$ cat config.mk
export PLATFORM = ihp-sg13g2
export DESIGN_NAME = fifo_read_drain_flat
export DESIGN_NICKNAME = d
export VERILOG_FILES = /design/src/rtl/fifo_read_drain_if.sv /design/src/rtl/fifo_read_drain.sv /design/src/flat_wrapper.sv
export SDC_FILE = /design/constraint.sdc
export NUM_CORES = 1
export LEC_CHECK = 0
export BUFFER_PORTS_ARGS = -buffer_cell sg13g2_buf_2
export CAP_MARGIN = 20
export CORE_MARGIN = 17
export CORE_UTILIZATION = 57
export CTS_CLUSTER_DIAMETER = 40
export DETAILED_ROUTE_END_ITERATION = 10
export GPL_ROUTABILITY_DRIVEN = 0
export GPL_TIMING_DRIVEN = 1
export PLACE_DENSITY_LB_ADDON = 0.1
export SYNTH_ARGS = -nofsm -noshare
export SYNTH_HDL_FRONTEND = slang
export SYNTH_SLANG_ARGS = --single-unit
$ cat constraint.sdc
create_clock -name rclk -period 2.6 [get_ports rclk]
set_input_delay 0.39 -clock rclk [delete_from_list [all_inputs] [get_ports rclk]]
set_output_delay 0.39 -clock rclk [all_outputs]
set_load 0.005 [all_outputs]
$ cat src/rtl/fifo_read_drain_if.sv
// Downstream valid/ready stream carried out of the read-side drain engine.
//   out_valid : out_data holds a word (driven by master)
//   out_ready : downstream accepts the word this cycle (driven by slave)
//   out_data  : word at the head of the drain buffer (driven by master)
`ifndef DATA
`define DATA 8
`endif

interface fifo_read_drain_if #(
  parameter int DATA = `DATA
);
  logic            out_valid;
  logic            out_ready;
  logic [DATA-1:0] out_data;

  modport master (output out_valid, output out_data, input out_ready);
  modport slave  (input out_valid, input out_data, output out_ready);
endinterface

$ cat src/rtl/fifo_read_drain.sv
// Read-side drain engine for the asynchronous FIFO, entirely in the rclk domain.
// Pops show-ahead words from the FIFO read port into a 2-entry buffer and
// presents them downstream as a valid/ready stream.
//   rclk      : read-domain clock, rising edge
//   rrstn     : asynchronous active-low reset
//   rempty    : FIFO empty flag
//   rdata     : FIFO head word, valid while rempty = 0
//   rinc      : FIFO pop request
//   drain_en  : enables popping from the FIFO
//   down      : downstream stream (out_valid / out_ready / out_data)
//   buf_level : buffer occupancy 0..2
//   rd_count  : words delivered downstream, wraps modulo 2^CNT_W
`ifndef DATA
`define DATA 8
`endif

module fifo_read_drain #(
  parameter int DATA  = `DATA,
  parameter int CNT_W = 16
) (
  input  logic               rclk,
  input  logic               rrstn,
  input  logic               rempty,
  input  logic [DATA-1:0]    rdata,
  output logic               rinc,
  input  logic               drain_en,
  fifo_read_drain_if.master  down,
  output logic [1:0]         buf_level,
  output logic [CNT_W-1:0]   rd_count
);

  typedef enum logic [1:0] {
    OCC_EMPTY = 2'd0,
    OCC_ONE   = 2'd1,
    OCC_FULL  = 2'd2
  } occ_e;

  occ_e            occ_q, occ_d;
  logic [DATA-1:0] head_q, head_d;
  logic [DATA-1:0] tail_q, tail_d;
  logic            push;
  logic            pop_out;

  // Pop only while out of reset, enabled, FIFO non-empty and buffer has room.
  // Deliberately no out_ready term: the buffer absorbs one cycle of stall.
  assign rinc    = rrstn & drain_en & ~rempty & (occ_q != OCC_FULL);
  assign push    = rinc;

  assign down.out_valid = (occ_q != OCC_EMPTY);
  assign down.out_data  = head_q;
  assign pop_out        = down.out_valid & down.out_ready;
  assign buf_level      = occ_q;

  // NOTE: every signal written here gets a default first so no latch is inferred.
  always_comb begin
    occ_d  = occ_q;
    head_d = head_q;
    tail_d = tail_q;
    unique case (occ_q)
      OCC_EMPTY: begin
        if (push) begin
          occ_d  = OCC_ONE;
          head_d = rdata;
        end
      end
      OCC_ONE: begin
        if (push && pop_out) begin
          // Head leaves and the new word takes its place in one edge.
          head_d = rdata;
        end else if (push) begin
          occ_d  = OCC_FULL;
          tail_d = rdata;
        end else if (pop_out) begin
          occ_d  = OCC_EMPTY;
        end
      end
      OCC_FULL: begin
        // push is impossible here; only the head can leave.
        if (pop_out) begin
          occ_d  = OCC_ONE;
          head_d = tail_q;
        end
      end
      default: occ_d = OCC_EMPTY;
    endcase
  end

  // NOTE: sequential state uses non-blocking assignments so every register
  // samples pre-edge values regardless of process ordering.
  // NOTE: the data slots are reset too, because out_data must read 0 in reset.
  always_ff @(posedge rclk or negedge rrstn) begin
    if (!rrstn) begin
      occ_q    <= OCC_EMPTY;
      head_q   <= '0;
      tail_q   <= '0;
      rd_count <= '0;
    end else begin
      occ_q  <= occ_d;
      head_q <= head_d;
      tail_q <= tail_d;
      if (pop_out) rd_count <= rd_count + CNT_W'(1);
    end
  end

endmodule

$ cat src/flat_wrapper.sv
// flat-port wrapper written by rule: the top's interface ports become plain ports
module fifo_read_drain_flat 
#(
  parameter int DATA  = `DATA,
  parameter int CNT_W = 16
)
  (rclk, rrstn, rempty, rdata, rinc, drain_en, buf_level, rd_count, down_out_valid, down_out_data, down_out_ready);
  fifo_read_drain_if #(.DATA(DATA)) down_i ();
  input  logic rclk;
  input  logic rrstn;
  input  logic rempty;
  input  logic [DATA-1:0] rdata;
  output logic rinc;
  input  logic drain_en;
  output logic [1:0] buf_level;
  output logic [CNT_W-1:0] rd_count;
  output wire logic [$bits(down_i.out_valid)-1:0] down_out_valid;
  output wire logic [$bits(down_i.out_data)-1:0] down_out_data;
  input wire logic [$bits(down_i.out_ready)-1:0] down_out_ready;
  assign down_out_valid = down_i.out_valid;
  assign down_out_data = down_i.out_data;
  assign down_i.out_ready = down_out_ready;
  fifo_read_drain #(.DATA(DATA), .CNT_W(CNT_W)) u_core (.rclk(rclk), .rrstn(rrstn), .rempty(rempty), .rdata(rdata), .rinc(rinc), .drain_en(drain_en), .down(down_i), .buf_level(buf_level), .rd_count(rd_count));
endmodule
Word level (Yosys, flattened, before mapping)
Index checks and enable logic that the tools add are counted.
{"block": "classes", "bitwise": 6, "reduce_logical": 7, "n_eq_ne": 8, "addsub": 1, "mux": 10}
{"op": "8-bit two-way mux", "count": 3}
{"op": "8-bit one-hot mux with 3 select lines", "count": 1}
{"op": "16-bit by 1-bit adder with 16-bit output, second input constant", "count": 1}
{"op": "2-bit two-way mux", "count": 5}
{"op": "4-bit AND reduction", "count": 2}
{"op": "2-bit by 1-bit inequality test with 1-bit output, second input constant", "count": 3}
{"op": "2-bit one-hot mux with 3 select lines", "count": 1}
{"op": "1-bit AND", "count": 4}
{"op": "2-bit inequality test, second input constant", "count": 2}
{"op": "3-bit by 1-bit inequality test with 1-bit output, second input constant", "count": 1}
{"op": "3-bit AND reduction", "count": 1}
{"op": "3-bit nonzero test", "count": 1}
{"op": "2-bit by 1-bit == test with 1-bit output, second input constant", "count": 1}
{"op": "2-bit == test, second input constant", "count": 1}
{"op": "2-bit logical NOT", "count": 1}
{"op": "1-bit inverter", "count": 2}
{"op": "2-bit nonzero test", "count": 1}
{"op": "1-bit logical AND", "count": 1}
{"block": "word_totals", "output_inout_bits": 28, "reg_bits": 34, "elab_cells": 36, "input_bits": 13}

Depth between registers and ports, before layout
{"block": "depth", "word_depth": 6, "depth_mapped": 6, "mapped_depth_nobuf": 4}

Worst setup path before layout
Ideal clock, no wire load.
{"block": "synth_path", "kind": "input-to-reg", "from": "in rempty", "to": "reg u_core.tail_q[0]", "path_buffers": 1, "setup_time_ns": 0.122, "arrival_ns": 1.076, "path_stages": 4, "required_time_ns": 2.478, "path_slack_ns": 1.403, "path_cell_list": "nand3b_1 > buf_1 > nor3_2 > mux2_1"}
{"block": "synth_via", "elab_chain_len": 6}
{"element": "start, declared", "line": "flat_wrapper.sv:11", "rtl": "input logic rempty;"}
{"element": "1-bit inverter (*)", "line": "fifo_read_drain.sv:46", "rtl": "assign rinc = rrstn & drain_en & ~rempty & (occ_q != OCC_FULL);"}
{"element": "1-bit AND (*) (2 in series)", "line": "fifo_read_drain.sv:46"}
{"element": "1-bit logical AND", "line": "fifo_read_drain.sv:67", "rtl": "if (push && pop_out) begin"}
{"element": "1-bit inverter (no source line)"}
{"element": "3-bit AND reduction (no source line) (*)"}
{"element": "end signal, assigned", "line": "fifo_read_drain.sv:100", "rtl": "tail_q <= tail_d;"}
{"element": "end, declared", "line": "fifo_read_drain.sv:40", "rtl": "logic [DATA-1:0] tail_q, tail_d;"}
Every way passes the cells marked *; elsewhere a longest branch is shown, timed or not.
A chain may end at the register's enable or synchronous reset.

Worst setup path in the final report
{"block": "layout_path", "from": "reg u_core.occ_q[1], in the netlist u_core.buf_level[1]", "to": "out rinc"}
{"block": "layout_via", "elab_chain_len": 2}
{"element": "start, declared", "line": "fifo_read_drain.sv:38", "rtl": "occ_e occ_q, occ_d;"}
{"element": "start signal, assigned", "line": "fifo_read_drain.sv:93", "rtl": "occ_q <= OCC_EMPTY;"}
{"element": "start signal, assigned", "line": "fifo_read_drain.sv:98", "rtl": "occ_q <= occ_d;"}
{"element": "2-bit inequality test", "line": "fifo_read_drain.sv:46"}
{"element": "1-bit AND", "line": "fifo_read_drain.sv:46"}
{"element": "end, declared", "line": "flat_wrapper.sv:13", "rtl": "output logic rinc;"}
No other way between the ends.

==> results.json <==
{
  "path_class": "reg -> out",
  "critPathCaptureType": "primary output",
  "power.switching_uw": 232,
  "post-cts-setup-buffers": 0,
  "layout-area-overhead-vs-synth_pct": 18.3,
  "p_comb_share_pct": 13.5,
  "diodes": 0,
  "grt_pass1_wl_mm": 7.34,
  "vias": 1032,
  "drtIter0Drc": 72,
  "fp.dieH_um": 104,
  "grt_pass1_vias": 1124,
  "pwr-share-seq_pct": 71.4,
  "fin_hold_ws_ns": 0.286,
  "synth_area_mm2": 0.00276,
  "ys_seq_area_share_pct": 60.3,
  "dpl_worst_slack_ns": 1.09,
  "rsz0062_at_grt": "no",
  "design_area_mm2": 0.00327,
  "p_sw_share_pct": 18.3,
  "fin_crit_sh_pct": 61.1,
  "cts_max_level": 3,
  "start_kind": "register",
  "drv_fanout": 0,
  "drive_above_1_share_pct": 29.8,
  "worst_pin_slew_ns": 0.550,
  "cts.hold.buffers_added": 0,
  "finalSetupViolCount": 0,
  "grt_antenna_before_repair": 0,
  "cts-resized-gates": 0,
  "avgViaCountPerCell": 5.80,
  "synth-seq-cells": 34,
  "start_util_pct": 62.2,
  "pwr-share-clk_pct": 15.2,
  "io_buffers": 40,
  "cts_buffers": 9,
  "totalPowerFinal_mw": 1.27,
  "fin_worst_skew_ns": 0.00558,
  "ir_drop_uv": 2050,
  "path_clk_slew_ns": 0.06,
  "hp-class": "reg -> reg",
  "power-per-cell-area_mw_per_mm2": 388,
  "max-slew-margin-rel_pct": 78.1,
  "hold_violations": 0,
  "clk_path_buf_depth": 2,
  "wirelength_mm": 4.47,
  "cts-root-buf": "buf_2",
  "ys_warn_count": 1,
  "syn_inst": 119,
  "power.leakage_nw": 96.3,
  "avgSynthCellArea_um2": 23.2,
  "antenna_left": 0,
  "cp_data_required_time_ns": 2.21,
  "ioPinCount": 41,
  "drv_slew": 0,
  "cap_violations": 0,
  "core_area_mm2": 0.00444,
  "status": "finished clean",
  "cts_tree": "done",
  "cts.sinks": 34,
  "die-area_mm2": 0.0107,
  "worstPathArrival_ns": 1.20,
  "drc_errors": 0,
  "p_int_mw": 1.03,
  "firstDrtPassIters": 4,
  "synth_cell_types": 20,
  "post_dp_cell_area_mm2": 0.00315,
  "grt_overflow": 0,
  "grt_use_total_pct": 6.46,
  "syn-num-nets": 132,
  "worst_slack_ns": 1.01,
  "path_max_fanout": 8,
  "max_freq_mhz": 630,
  "num_tap_cells": 0,
  "synth_ff_type": "dfrbpq_1",
  "clock_latency_ns": 0.24,
  "dieWidth_um": 104,
  "wl_per_cell_um": 25.1,
  "final_nets": 187,
  "dp_hpwl_mm": 3.50,
  "grt_max_degree": 9,
  "fin_crit_ns": 1.59,
  "rows": 17,
  "finalSetupTns_ns": 0
}
## final cells by class
| cell class | count | area, µm² |
|---|---|---|
| clock buffer | 9 | 81.6 |
| clock inverter | 6 | 32.7 |
| fill | 183 | 1180 |
| inverter | 2 | 10.9 |
| multi-input combinational | 80 | 1060 |
| sequential | 34 | 1670 |
| timing repair buffer | 47 | 414 |
## synth_stat cells, types with 2 or more instances
library cell,number,area (µm²)
nand3_1,6,54.4
nor3_2,2,32.7
buf_1,2,14.5
dfrbpq_1,34,1670
nand4_1,4,43.5
inv_1,2,10.9
nand2_1,6,43.5
xor2_1,2,29.0
nor2b_1,3,27.2
nor2_1,5,36.3
xnor2_1,14,203
o21ai_1,5,45.4
mux2_1,25,454
nand2b_1,3,27.2
## sequential cells by signal, summed over array words and instances (netlist names)
register,count
u_core.tail_q,8
u_core.rd_count,16
u_core.down.out_data,8
u_core.buf_level,2
## cell families (layout without fill, tap and decap cells)
kind of cell / after synthesis / after routing / share of synthesized area [%]
mux: 25 / 25 / 16.4
simple gates: 33 / 33 / 11.6
compound gates: 6 / 6 / 1.97
buf+inv: 5 / 64 / 1.25
flops: 34 / 34 / 60.3
xor+xnor: 16 / 16 / 8.41
## path summary, 6_finish.rpt
path                                startpoint                       to  slack, ns  cells past startpoint
min in group asynchronous                rrstn       u_core.rd_count[5]       0.54                      2
max in group asynchronous                rrstn       u_core.rd_count[7]       1.77                      3
hold / removal             u_core.rd_count[15]      u_core.rd_count[15]       0.29                      1
setup reg to reg           u_core.buf_level[1]  u_core.down.out_data[1]       1.27                      5
setup / recovery           u_core.buf_level[1]                     rinc       1.01                      5
hold reg to reg            u_core.rd_count[15]      u_core.rd_count[15]       0.29                      1
## metal layers
metal   wire, µm  vias to the layer above  GRT usage (%)
Metal1         -                      554              -
Metal2      2250                      464           16.4
Metal3      2140                       14           10.2
Metal4        70                        0              0
Metal5         0                        -              0
## power by group through the flow
stage / sequential, mW / combinational [mW] / clock [mW]
after floorplan: 0.907 / 0.0850 / 0
after global placement: 0.911 / 0.171 / 0
after detailed placement: 0.916 / 0.176 / 0
after CTS: 0.904 / 0.176 / 0.199
after global routing: 0.913 / 0.191 / 0.223
final: 0.903 / 0.171 / 0.192
## critical path, cell delays in order, from the launching register on
cell,delay [ns]
dfrbpq_1,0.20
buf_1,0.15
nand2b_1,0.20
buf_1,0.21
nor2b_1,0.11
buf_2,0.08
## metrics by stage
step	std cells	util, %
6_report	178	73.5
4_1_cts	178	73.5
3_5_place_dp	163	71.0
5_1_grt	178	73.5
2_1_floorplan	119	-
3_3_place_gp	163	71.0
## cell usage in the layout (no fill, tap or decap)
cell type / count
dfrbpq_1: 34
nand2_1: 6
nor3_2: 2
nor2b_1: 3
nand2b_1: 3
or2_2: 1
nor2_1: 5
inv_1: 8
nand3_1: 6
xnor2_1: 14
nand3b_1: 1
nor4_1: 1
nand4_1: 4
nor4_2: 1
o21ai_1: 5
xor2_1: 2
mux2_1: 25
buf_2: 49
buf_1: 7
a21oi_1: 1
No activity file was read; power rests on OpenSTA's default activity.
